`config.mk`:
```
export PLATFORM = ihp-sg13g2
export DESIGN_NAME = add_round_key_stage
export DESIGN_NICKNAME = d
export VERILOG_FILES = /design/src/rtl/add_round_key_stage_pkg.sv /design/src/rtl/add_round_key_stage_add_round_key.sv /design/src/rtl/add_round_key_stage.sv
export SDC_FILE = /design/constraint.sdc
export NUM_CORES = 1
export LEC_CHECK = 0
export BUFFER_PORTS_ARGS = -buffer_cell sg13g2_buf_1
export CAP_MARGIN = 5
export CORE_AREA = 22 22 148 245
export CTS_BUF_LIST = sg13g2_buf_16
export CTS_CLUSTER_SIZE = 4
export DETAILED_ROUTE_END_ITERATION = 10
export DIE_AREA = 0 0 170 267
export PLACE_DENSITY = 0.76
export SLEW_MARGIN = 10
export SYNTH_ARGS = -nofsm -noshare
export SYNTH_HDL_FRONTEND = slang
export SYNTH_SLANG_ARGS = --single-unit
```
`constraint.sdc`:
```
create_clock -name clock -period 3 [get_ports clock]
set_input_delay 0.6 -clock clock [delete_from_list [all_inputs] [get_ports clock]]
set_output_delay 0.6 -clock clock [all_outputs]
set_load 0.005 [all_outputs]
```
`src/rtl/add_round_key_stage_pkg.sv`:
```
// Shared AES definitions: state and round-tag types, round counts per key size,
// and the entry record carried by the AddRoundKey output stage.
package AESDefinitions;

  localparam int AES_STATE_SIZE = 16;

  localparam int unsigned AES128_ROUNDS = 10;
  localparam int unsigned AES192_ROUNDS = 12;
  localparam int unsigned AES256_ROUNDS = 14;

  typedef logic [AES_STATE_SIZE-1:0][7:0] state_t;
  typedef logic [3:0]                     roundIdx_t;

  // One buffered result: keyed state plus its round tag and final-round flag.
  typedef struct packed {
    state_t    state;
    roundIdx_t round;
    logic      last;
  } ark_entry_t;

  // Full-width compare, so tags above the final round never alias to it.
  function automatic logic is_final_round(input roundIdx_t r, input int unsigned num_rounds);
    return (32'(r) == num_rounds);
  endfunction

endpackage

```
`src/rtl/add_round_key_stage_add_round_key.sv`:
```
// AddRoundKey: purely combinational bytewise XOR of state and round key.
// Shared with the iterative core, so it carries no storage of its own.
module AddRoundKey
  import AESDefinitions::*;
(
  input  state_t state_i,
  input  state_t key_i,
  output state_t state_o
);

  // XOR every byte of the state with the matching key byte.
  always_comb begin
    state_o = '0;
    for (int i = 0; i < AES_STATE_SIZE; i++) begin
      state_o[i] = state_i[i] ^ key_i[i];
    end
  end

endmodule

```
`src/rtl/add_round_key_stage.sv`:
```
// add_round_key_stage: registered AddRoundKey stage with a valid/ready output.
// Optional build macro ADD_ROUND_KEY_SKID_EN adds a skid register so inReady
// comes straight from a flop; otherwise a single output register is used and
// inReady is combinational from outReady. DEBUG enables a transfer trace.
//
// Handshake: a transfer happens at a rising clock edge when valid and ready
// are both high; a producer holds valid and its data until that edge, and the
// stage holds outState/outRound/outLast stable while outValid && !outReady.
module add_round_key_stage
  import AESDefinitions::*;
#(
  parameter int unsigned NUM_ROUNDS = AES128_ROUNDS
) (
  input  logic      clock,
  input  logic      reset,
  input  logic      inValid,
  output logic      inReady,
  input  state_t    inState,
  input  state_t    inKey,
  input  roundIdx_t inRound,
  output logic      outValid,
  input  logic      outReady,
  output state_t    outState,
  output roundIdx_t outRound,
  output logic      outLast
);

  state_t     xor_state;
  ark_entry_t in_entry;
  ark_entry_t out_q, out_d;
  logic       out_valid_q, out_valid_d;
  logic       accept;
  logic       emit;

  AddRoundKey u_add_round_key (
    .state_i (inState),
    .key_i   (inKey),
    .state_o (xor_state)
  );

  // Build the entry ahead of the register: XOR and last flag are both registered.
  always_comb begin
    in_entry.state = xor_state;
    in_entry.round = inRound;
    in_entry.last  = is_final_round(inRound, NUM_ROUNDS);
  end

  assign accept = inValid && inReady;
  assign emit   = out_valid_q && outReady;

`ifdef ADD_ROUND_KEY_SKID_EN
  ark_entry_t skid_q, skid_d;
  logic       skid_valid_q, skid_valid_d;

  assign inReady = !skid_valid_q;

  // Two-entry occupancy: skid fills only when the output register is stalled,
  // and empties into the output register on the next emit.
  always_comb begin
    out_d        = out_q;
    out_valid_d  = out_valid_q;
    skid_d       = skid_q;
    skid_valid_d = skid_valid_q;
    if (emit) begin
      if (skid_valid_q) begin
        out_d        = skid_q;
        skid_valid_d = 1'b0;
      end else if (accept) begin
        out_d = in_entry;
      end else begin
        out_valid_d = 1'b0;
      end
    end else if (accept) begin
      if (out_valid_q) begin
        skid_d       = in_entry;
        skid_valid_d = 1'b1;
      end else begin
        out_d       = in_entry;
        out_valid_d = 1'b1;
      end
    end
  end

  // Skid register; reset discards its contents immediately.
  always_ff @(posedge clock or posedge reset) begin
    if (reset) begin
      skid_q       <= '0;
      skid_valid_q <= 1'b0;
    end else begin
      skid_q       <= skid_d;
      skid_valid_q <= skid_valid_d;
    end
  end
`else
  assign inReady = !out_valid_q || outReady;

  // Single output register: load on accept, clear valid on a bare emit.
  always_comb begin
    out_d       = out_q;
    out_valid_d = out_valid_q;
    if (accept) begin
      out_d       = in_entry;
      out_valid_d = 1'b1;
    end else if (emit) begin
      out_valid_d = 1'b0;
    end
  end
`endif

  // Output register; reset drops outValid and clears the data asynchronously.
  always_ff @(posedge clock or posedge reset) begin
    if (reset) begin
      out_q       <= '0;
      out_valid_q <= 1'b0;
    end else begin
      out_q       <= out_d;
      out_valid_q <= out_valid_d;
    end
  end

  assign outValid = out_valid_q;
  assign outState = out_q.state;
  assign outRound = out_q.round;
  assign outLast  = out_q.last;

`ifdef DEBUG
  // Trace accepted inputs and emitted outputs.
  always @(posedge clock) begin
    if (!reset && accept) $display("ark in : round=%0d state=%h key=%h", inRound, inState, inKey);
    if (!reset && emit)   $display("ark out: round=%0d last=%0d state=%h", outRound, outLast, outState);
  end
`endif

endmodule
```
# == Word-level counts from Yosys, hierarchy flattened ==
# Index checks and enable logic that the tools add are counted.
# word_totals
register_bits,134
latch_bits,0
ramBits,0
mem_bits_ro,0
output_inout_bits,135
memories,0
# classes
add_sub_neg,0
mul,0
n_div,0
order_cmp,0
n_eq_ne,1
shifts,0
muxes,2
n_bitwise,16
reduce_logical,5
# ops
cell,count
XOR 8 bit,16
"equality test 4 bit, second input constant",1
logical AND 1 bit,2
two-way mux 1 bit,2
nonzero test 2 bit,1
zero test 1 bit,1
logical OR 1 bit,1

# == Longest topological paths before layout ==
# Gate-level depths: netlist of run 1.
# depth
depth_word,4
depth_mapped,6
mapped_depth_nobuf,3

# == By module ==
# From an unflattened synthesis of run 1, not the netlist that was laid out.
# hier_totals
hier_cells,417
hier_area_um2,11430.7
# by_module_without_submodules
module,n_inst,cells_per_inst,area_per_inst_um2
add_round_key_stage,1,289,9572.8
AddRoundKey,1,128,1857.9

# == Worst setup path before layout of run 1 ==
# Ideal clock, no wire load.
# synth_timing
path_type,input to output
from,input outReady
to,output inReady
arrival_ns,0.703
required_time_ns,2.400
setup_slack_ns,1.697
cell_stages,1
n_path_buf,0
cell_sequence,nand2b_2
# synth_via
elab_chain_len,1
# synth_lines
item,line_no,rtl
"start, declared",add_round_key_stage.sv:22,"input logic outReady,"
logical OR 1 bit,add_round_key_stage.sv:95,assign inReady = !out_valid_q || outReady;
"end, declared",add_round_key_stage.sv:17,"output logic inReady,"
# No other way between the ends.

# == Final worst setup path of run 1 ==
# layout_timing
from,input outReady
to,register out_q (netlist bit outState[83])
# layout_via
elab_chain_len,2
# layout_lines
item,line_no,rtl
logical OR 1 bit,add_round_key_stage.sv:95,
logical AND 1 bit,add_round_key_stage.sv:48,assign accept = inValid && inReady;
"end signal, assigned",add_round_key_stage.sv:116,out_q <= out_d;
"end, declared",add_round_key_stage.sv:30,"ark_entry_t out_q, out_d;"
# No other way between the ends.
# A chain may end at the register's enable or synchronous reset.

==> results.toml, run 1 <==
[floorplan]
die_width_um = 170
core-area_um2 = 27600
dieHeight_um = 267
die_area_um2 = 45400
start_util_pct = 41.4
row_count = 58
ios = 399
nWellTaps = 0

[timing]
fanout_violations = 1
rsz0062_at_grt = "no"
maxSlewViolCount = 0
setup_viol = 0
post-route-period-util_pct = 53.0
maxSlewHeadroom_pct = 91.0
worstMarginPinSlew_ns = 0.225
tns_ns = 0
max_freq_mhz = 629
hold_ws_ns = 0.310
hold_viol_final = 0
skew_ns = 0.00600
final.min_clock_period_ns = 1.59

[yosys]
synthCells = 416
syn_area_per_cell_um2 = 27.5
synth_warnings = 1
synth_seq_area_share_pct = 57.5
ys_seq_elements = 134
syn_area_um2 = 11400
synthDistinctLibCells = 12
syn_nets = 680

[clock_tree]
clk_latency_ns = 0.28
cts.htree.levels = 5
post-cts-setup-buffers = 0
clk_pin_slew_ns = 0.02
cts_tree = "built"
cts_made_buffers = 49
holdBufCountCts = 0
ctsResizeCount = 0
cts_sinks = 134
cts_root_buffer = "buf_16"
clockBufferDepth = 3

[final_layout]
fill_cells = 1347
final_util_pct = 59.5
mostFrequentLayoutCells = "buf_1, dfrbpq_1, mux2_1, xor2_1, buf_16"
drive_gt1_share_pct = 6.21
area_growth_pct = 43.5
final_nets = 1162
final_common_cell = "buf_1"
n_antenna_cell = 0

[pwr]
power_w = 0.00677
p_seq_share_pct = 43.2
p_per_area_nw_per_um2 = 413
power_frac_clock_pct = 46.2
pwr-share-comb_pct = 10.5
p_sw_share_pct = 17.4
leakage_nw = 847
ir_worst_vdd_uv = 7260
power_switching_w = 0.00118
internal_power_w = 0.00559

[route]
first_pass_iters = 4
wl_per_cell_um = 31.5
finalWirelength_mm = 28.4
route.detailed.drc = 0
route.vias.total = 4508
drtIter0Drc = 122
viasPerCell = 5.00
ant_nets = 0

[min_path]
holdPathEnd = "outState[54]"
whs_path_depth = 1
hp-class = "flop to flop"
min_from = "outState[54]"

[worst_setup_path]
worstPathMaxFanout = 8
worstRegToRegCells = 6
rr_endpoint = "outState[83]"
startpoint = "outReady"
rrSetupSlack_ns = 1.65
arrival_ns = 1.75
r2r-start = "outValid"
cp-end-kind = "flop"
start_kind = "primary input"
path_class = "primary input to flop"
required_ns = 3.16

[grt]
grt_pass1_vias = 5174
grt_overflow_total = 0
grt_max_degree = 17
antenna_found_initial = 0
grt_use_total_pct = 8.30
grt_pass1_wl_mm = 40.7

[place]
dpl.hpwl_mm = 24.4
gp_congestion = 0.637
port_buffers = 398

[status]
violations = "fanout limit"
outcome = "finished with violations"

[flow_run]
max_cap_violations = 0
[through the flow]
step	area (um2)	setup slack, ns	cells
global route	16400	1.34	902
CTS	16400	1.42	902
finish	16400	1.41	902
global placement	14100	1.15	847
floorplan	11400	1.02	416
detailed placement	14100	1.11	847
[flip-flops by register name, summed over array words and instances, names as in the netlist]
name / flops
outLast: 1
outState: 128
outValid: 1
outRound: 4
[cell usage after synthesis (all sizes together)]
library cell	n	area (um2)
buf	15	528
dfrbpq	134	6560
inv	1	5.44
mux2	133	2420
nand2	2	18.1
nand2b	2	23.6
nor3	1	9.07
xor2	128	1860
[worst max-delay path: stages]
cell	delay (ns)
buf_1	0.05
nand2b_2	0.11
nand2_2	0.12
buf_1	0.21
buf_1	0.23
buf_1	0.22
mux2_1	0.20
[metal layers]
metal   GRT usage, %  vias up  wire length (um)
Metal1             -     2485                 -
Metal2          17.3     1993             12300
Metal3          15.8       30             15800
Metal4         0.205        0               251
Metal5             0        -                 0
[worst max path at each step]
stage | slack [ns] | end | depth (start not counted)
floorplan | 1.02 | outLast | 1
global placement | 1.15 | outState[84] | 7
detailed placement | 1.11 | outState[125] | 7
CTS | 1.42 | outState[83] | 7
global route | 1.34 | outState[100] | 7
finish | 1.41 | outState[83] | 7
[power groups by stage]
stage | Sequential [W] | Clock, W | Combinational (W)
2_1_floorplan | 0.00294 | 0 | 0.000364
3_3_place_gp | 0.00294 | 0 | 0.000715
3_5_place_dp | 0.00294 | 0 | 0.000720
4_1_cts | 0.00293 | 0.00316 | 0.000726
5_1_grt | 0.00296 | 0.00325 | 0.000782
6_report | 0.00293 | 0.00313 | 0.000713
[final cells by class]
type / instances / area (um2) / area share, %
flip-flops and latches: 134 / 6560 / 40.0
clock buffers: 49 / 2220 / 13.6
inverters: 1 / 7.26 / 0.0443
clock inverters: 6 / 32.7 / 0.199
repair buffers: 446 / 3240 / 19.8
multi-input cells: 266 / 4330 / 26.4
[kinds of logic (layout without fill, tap and decap cells)]
| group | after synthesis | in the layout | synth area share, % |
|---|---|---|---|
| xor+xnor | 128 | 128 | 16.3 |
| buf+inv | 16 | 502 | 4.67 |
| flops | 134 | 134 | 57.5 |
| mux | 133 | 133 | 21.2 |
| simple gates | 5 | 5 | 0.445 |
Note: power is estimated with default switching activity, not from simulation.
==> run 2: changes to the inputs <==
--- a/config.mk
+++ b/config.mk
@@ -7,12 +7,12 @@
 export LEC_CHECK = 0
 export BUFFER_PORTS_ARGS = -buffer_cell sg13g2_buf_1
 export CAP_MARGIN = 5
-export CORE_AREA = 22 22 148 245
+export CORE_AREA = 22 22 143 235
 export CTS_BUF_LIST = sg13g2_buf_16
 export CTS_CLUSTER_SIZE = 4
 export DETAILED_ROUTE_END_ITERATION = 10
-export DIE_AREA = 0 0 170 267
-export PLACE_DENSITY = 0.76
+export DIE_AREA = 0 0 165 257
+export PLACE_DENSITY = 0.79
 export SLEW_MARGIN = 10
 export SYNTH_ARGS = -nofsm -noshare
 export SYNTH_HDL_FRONTEND = slang
==> constraint.sdc (replaced) <==
create_clock -name clock -period 1.6 [get_ports clock]
set_input_delay 0.32 -clock clock [delete_from_list [all_inputs] [get_ports clock]]
set_output_delay 0.32 -clock clock [all_outputs]
set_load 0.005 [all_outputs]
==> run 2 against run 1 <==
  * The run still ends with fanout limit unresolved
  * Count of clock-buffer cells in the layout is the same
  * Final cell count increased by 0.11%
  * First-iteration DRC count rose by 41%
  * Global-route usage is 0.68 points higher
  * Clock power rose by 88%
  * Power is 88% higher
  * Worst setup slack worse by 0.91 ns
  * Sequential share of layout area decreased by 0.15 points
  * Sequential power grew 87%
  * Critical path type is now flop to flop
  * Critical endpoint is now outState[119]
==> results.toml, run 2 (synthesis results as in run 1) <==
[worst_setup_path]
path_class = "flop to flop"
required_ns = 1.76
cp-end-kind = "flop"
critPathMaxStageDelay_ns = 0.22
arrival_ns = 1.27
critPathSlowestCell = "buf_1"
worstPathMaxFanout = 8
crit_chain = "nand2b_2, nand2_2, buf_4, buf_1, mux2_1"
start_kind = "flop"

[final_layout]
drive_gt1_share_pct = 6.98
final_nets = 1163
largest_reg_flops = 128
n_antenna_cell = 0
finalInstanceArea_um2 = 16500
fill_cells = 1168
final_common_cell = "buf_1"
mostFrequentLayoutCells = "buf_1, dfrbpq_1, mux2_1, xor2_1, buf_16"
area_growth_pct = 44.0

[clock_tree]
cts_root_buffer = "buf_16"
clk_latency_ns = 0.28
clk_pin_slew_ns = 0.02
clockBufferDepth = 3
cts_sinks = 134
holdBufCountCts = 0
cts.htree.levels = 5
cts_made_buffers = 49
post-cts-setup-buffers = 0
ctsResizeCount = 0
cts_tree = "built"

[flow_run]
max_cap_violations = 0

[floorplan]
die_width_um = 165
row_count = 56
start_util_pct = 44.8
core-area_um2 = 25500
die_area_um2 = 42400
dieHeight_um = 257
ios = 399
nWellTaps = 0

[min_path]
hp-class = "primary input to flop"

[timing]
maxSlewViolCount = 0
hold_viol_final = 0
final.min_clock_period_ns = 1.10
max_freq_mhz = 907
skew_ns = 0.00596
maxSlewHeadroom_pct = 90.5
fanout_violations = 1
tns_ns = 0
worstMarginPinSlew_ns = 0.239
setup_viol = 0
rsz0062_at_grt = "no"
worst_slack_ns = 0.497
post-route-period-util_pct = 68.9

[grt]
grt_max_degree = 17
grt_overflow_total = 0
antenna_found_initial = 0
grt_pass1_wl_mm = 40.3
grt_use_total_pct = 8.98
grt_pass1_vias = 4983

[route]
viasPerCell = 5.02
routed.top_layer = "Metal4"
wl_metal3_mm = 15.3
drtIter0Drc = 172
finalWirelength_mm = 28.9
metal2Wirelength_mm = 13.5
route.detailed.drc = 0
first_pass_iters = 4
ant_nets = 0
metal4_wirelength_um = 73
wl_per_cell_um = 32.0
route.vias.total = 4532

[status]
violations = "fanout limit"
outcome = "finished with violations"

[place]
port_buffers = 398
dpl.hpwl_mm = 24.1
dpl_cell_area_um2 = 14200
pre_cts_ws_ns = 0.282
gp_congestion = 0.627

[pwr]
ir_worst_vdd_uv = 13600
leakage_nw = 719
p_per_area_nw_per_um2 = 773
run 2: cell types whose count changed in the layout (fill, tap and decap cells not counted), sizes merged:
cell,change
buf,+1
run 2: stage by stage:
stage	cells	util (%)	power (W)	hold slack [ns]
2_1_floorplan	416	-	0.00618	0.302
3_3_place_gp	848	55.7	0.00686	0.305
3_5_place_dp	848	55.7	0.00687	0.308
4_1_cts	903	64.5	0.0128	0.217
5_1_grt	903	64.5	0.0131	0.216
6_report	903	64.5	0.0127	0.251
run 2: path summary, 6_finish.rpt:
check / slack, ns / startpoint / cells past startpoint / to
max in group asynchronous: 0.83 / reset / 4 / outState[55]
setup reg to reg: 0.50 / outValid / 5 / outState[119]
hold / removal: 0.25 / inValid / 2 / outValid
min in group asynchronous: 0.43 / reset / 3 / outState[120]
setup / recovery: 0.50 / outValid / 5 / outState[119]
hold reg to reg: 0.31 / outState[13] / 1 / outState[13]
run 2: critical path: cells and delay by family, from the launching register on:
family                 cells  cell delay [ns]
buffers and inverters      2             0.37
and+or+nand+nor            2             0.22
muxes                      1             0.22
DFF                        1             0.18
run 2: area by class of cell:
class | instances | area [um2] | area share, %
Clock inverter | 6 | 32.7 | 0.198
Inverter | 1 | 10.9 | 0.0662
Sequential cell | 134 | 6560 | 39.9
Timing Repair Buffer | 447 | 3300 | 20.0
Clock buffer | 49 | 2220 | 13.5
Multi-Input combinational cell | 266 | 4330 | 26.3
run 2: per-layer routing:
metal | up-vias | track usage, %
Metal4 | 0 | 0
Metal5 | - | 0
Metal3 | 30 | 16.2
Metal2 | 2009 | 20.0
Metal1 | 2493 | -
run 2: report_power, final:
| part | switching, W | internal (W) | total (W) |
|---|---|---|---|
| registers | 0.000206 | 0.00529 | 0.00549 |
| logic | 0.000586 | 0.000767 | 0.00135 |
| clock network | 0.00144 | 0.00444 | 0.00588 |
==> run 3: changes to the inputs <==
==> constraint.sdc (replaced) <==
create_clock -name clock -period 1.1 [get_ports clock]
set_input_delay 0.22 -clock clock [delete_from_list [all_inputs] [get_ports clock]]
set_output_delay 0.22 -clock clock [all_outputs]
set_load 0.005 [all_outputs]
==> run 3 against run 2 <==
  * The run still ends with fanout limit unresolved
  * Sequential cell count is the same
  * Final cell count grew 0.22%
  * Core utilization up 0.90 points
  * Worst hold slack worse by 0.11 ns
  * Combinational power up 50%
  * Critical path type unchanged
  * Critical endpoint is now outState[87]
  * Highest routed layer unchanged
==> results.toml, run 3 (synthesis results as in run 1) <==
[grt]
grt_max_degree = 17
antenna_found_initial = 0
grt_pass1_wl_mm = 40.7
grt_pass1_vias = 5135
grt_use_total_pct = 8.95
grt_overflow_total = 0

[timing]
tns_ns = 0
final.min_clock_period_ns = 1.01
worstMarginPinSlew_ns = 0.228
fanout_violations = 1
hold_viol_final = 0
skew_ns = 0.00308
maxSlewViolCount = 0
post-route-period-util_pct = 92.1
max_freq_mhz = 987
setup_viol = 0
rsz0062_at_grt = "no"
maxSlewHeadroom_pct = 90.9

[floorplan]
nWellTaps = 0
ios = 399
start_util_pct = 44.8
die_width_um = 165
row_count = 56
die_area_um2 = 42400
dieHeight_um = 257
core-area_um2 = 25500

[final_layout]
final_nets = 1165
largest_reg_flops = 128
mostFrequentLayoutCells = "buf_1, dfrbpq_1, mux2_1, xor2_1, buf_16"
drive_gt1_share_pct = 9.28
multi_input_area_um2 = 4330
seqCellArea_um2 = 6560
final_util_pct = 65.4
stdcell_count = 905
n_antenna_cell = 0
final_common_cell = "buf_1"
area_growth_pct = 46.0
fill_cells = 1152

[route]
route.detailed.drc = 0
drtIter0Drc = 122
first_pass_iters = 4
wl_per_cell_um = 31.9
ant_nets = 0
route.vias.total = 4518
finalWirelength_mm = 28.9
viasPerCell = 4.99

[worst_setup_path]
cp-end-kind = "flop"
worstPathMaxFanout = 8
required_ns = 1.26
arrival_ns = 1.17
path_class = "flop to flop"
start_kind = "flop"

[clock_tree]
clockBufferDepth = 3
cts_root_buffer = "buf_16"
cts.htree.levels = 5
clk_pin_slew_ns = 0.02
cts_tree = "built"
holdBufCountCts = 0
clk_latency_ns = 0.28
cts_sinks = 134
cts_made_buffers = 49

[pwr]
p_per_area_nw_per_um2 = 1110
ir_worst_vdd_uv = 14100
leakage_nw = 711
power_w = 0.0186

[place]
port_buffers = 398
placed_cells_incl_taps = 849
dpl.hpwl_mm = 24.2
gp_congestion = 0.636

[status]
violations = "fanout limit"
outcome = "finished with violations"

[flow_run]
max_cap_violations = 0

[min_path]
hp-class = "primary input to flop"
-- run 3: changes by cell type in the layout (fill, tap and decap cells not counted), sizes merged --
cell  change
buf       +2
-- run 3: path summary, 6_finish.rpt --
| path | from | to | slack [ns] | cells after the start |
|---|---|---|---|---|
| worst max-delay path | outValid | outState[87] | 0.09 | 6 |
| worst min-delay path | inRound[3] | outRound[3] | 0.14 | 2 |
| worst max register to register | outValid | outState[87] | 0.09 | 6 |
| worst min register to register | outState[49] | outState[49] | 0.31 | 1 |
| max in group asynchronous | reset | outState[25] | 0.46 | 5 |
| min in group asynchronous | reset | outState[96] | 0.20 | 2 |
-- run 3: worst max-delay path, stage by stage, from the launching register on --
cell      delay [ns]
dfrbpq_1        0.19
nand2b_2        0.09
nand2_2         0.10
buf_8           0.11
buf_8           0.07
buf_2           0.14
mux2_1          0.20
-- run 3: cell type report --
type                            count  share of cell area, %
Sequential cell                   134                   39.3
Multi-Input combinational cell    266                   25.9
Timing Repair Buffer              449                   21.1
Clock buffer                       49                   13.3
Clock inverter                      6                  0.196
Inverter                            1                 0.0652
-- run 3: per-stage QoR --
step	hold WS (ns)	cell area [um2]	worst slack, ns
global placement	0.306	14400	0.0267
floorplan	0.302	11400	0.0895
detailed placement	0.308	14400	-0.160
finish	0.142	16700	0.0868
CTS	0.116	16700	0.0362
global route	0.111	16700	0.0369
-- run 3: routing by layer --
metal	wire length, um	track usage, %
Metal3	15600	16.6
Metal4	99	0.139
Metal2	13200	19.2
Metal5	0	0
-- run 3: repair_timing --
| action | 4_1_cts | 5_1_grt |
|---|---|---|
| cloned | 0 | 0 |
| endpoints found under the setup margin | 8 | 4 |
| setup buffers | 0 | 1 |
| gates resized for setup | 1 | 0 |
-- run 3: where the power goes --
part / switching, W / total (W) / internal [W]
sequential: 0.000292 / 0.00798 / 0.00769
clock: 0.00211 / 0.00857 / 0.00646
combinational: 0.000855 / 0.00202 / 0.00117
total: 0.00326 / 0.0186 / 0.0153
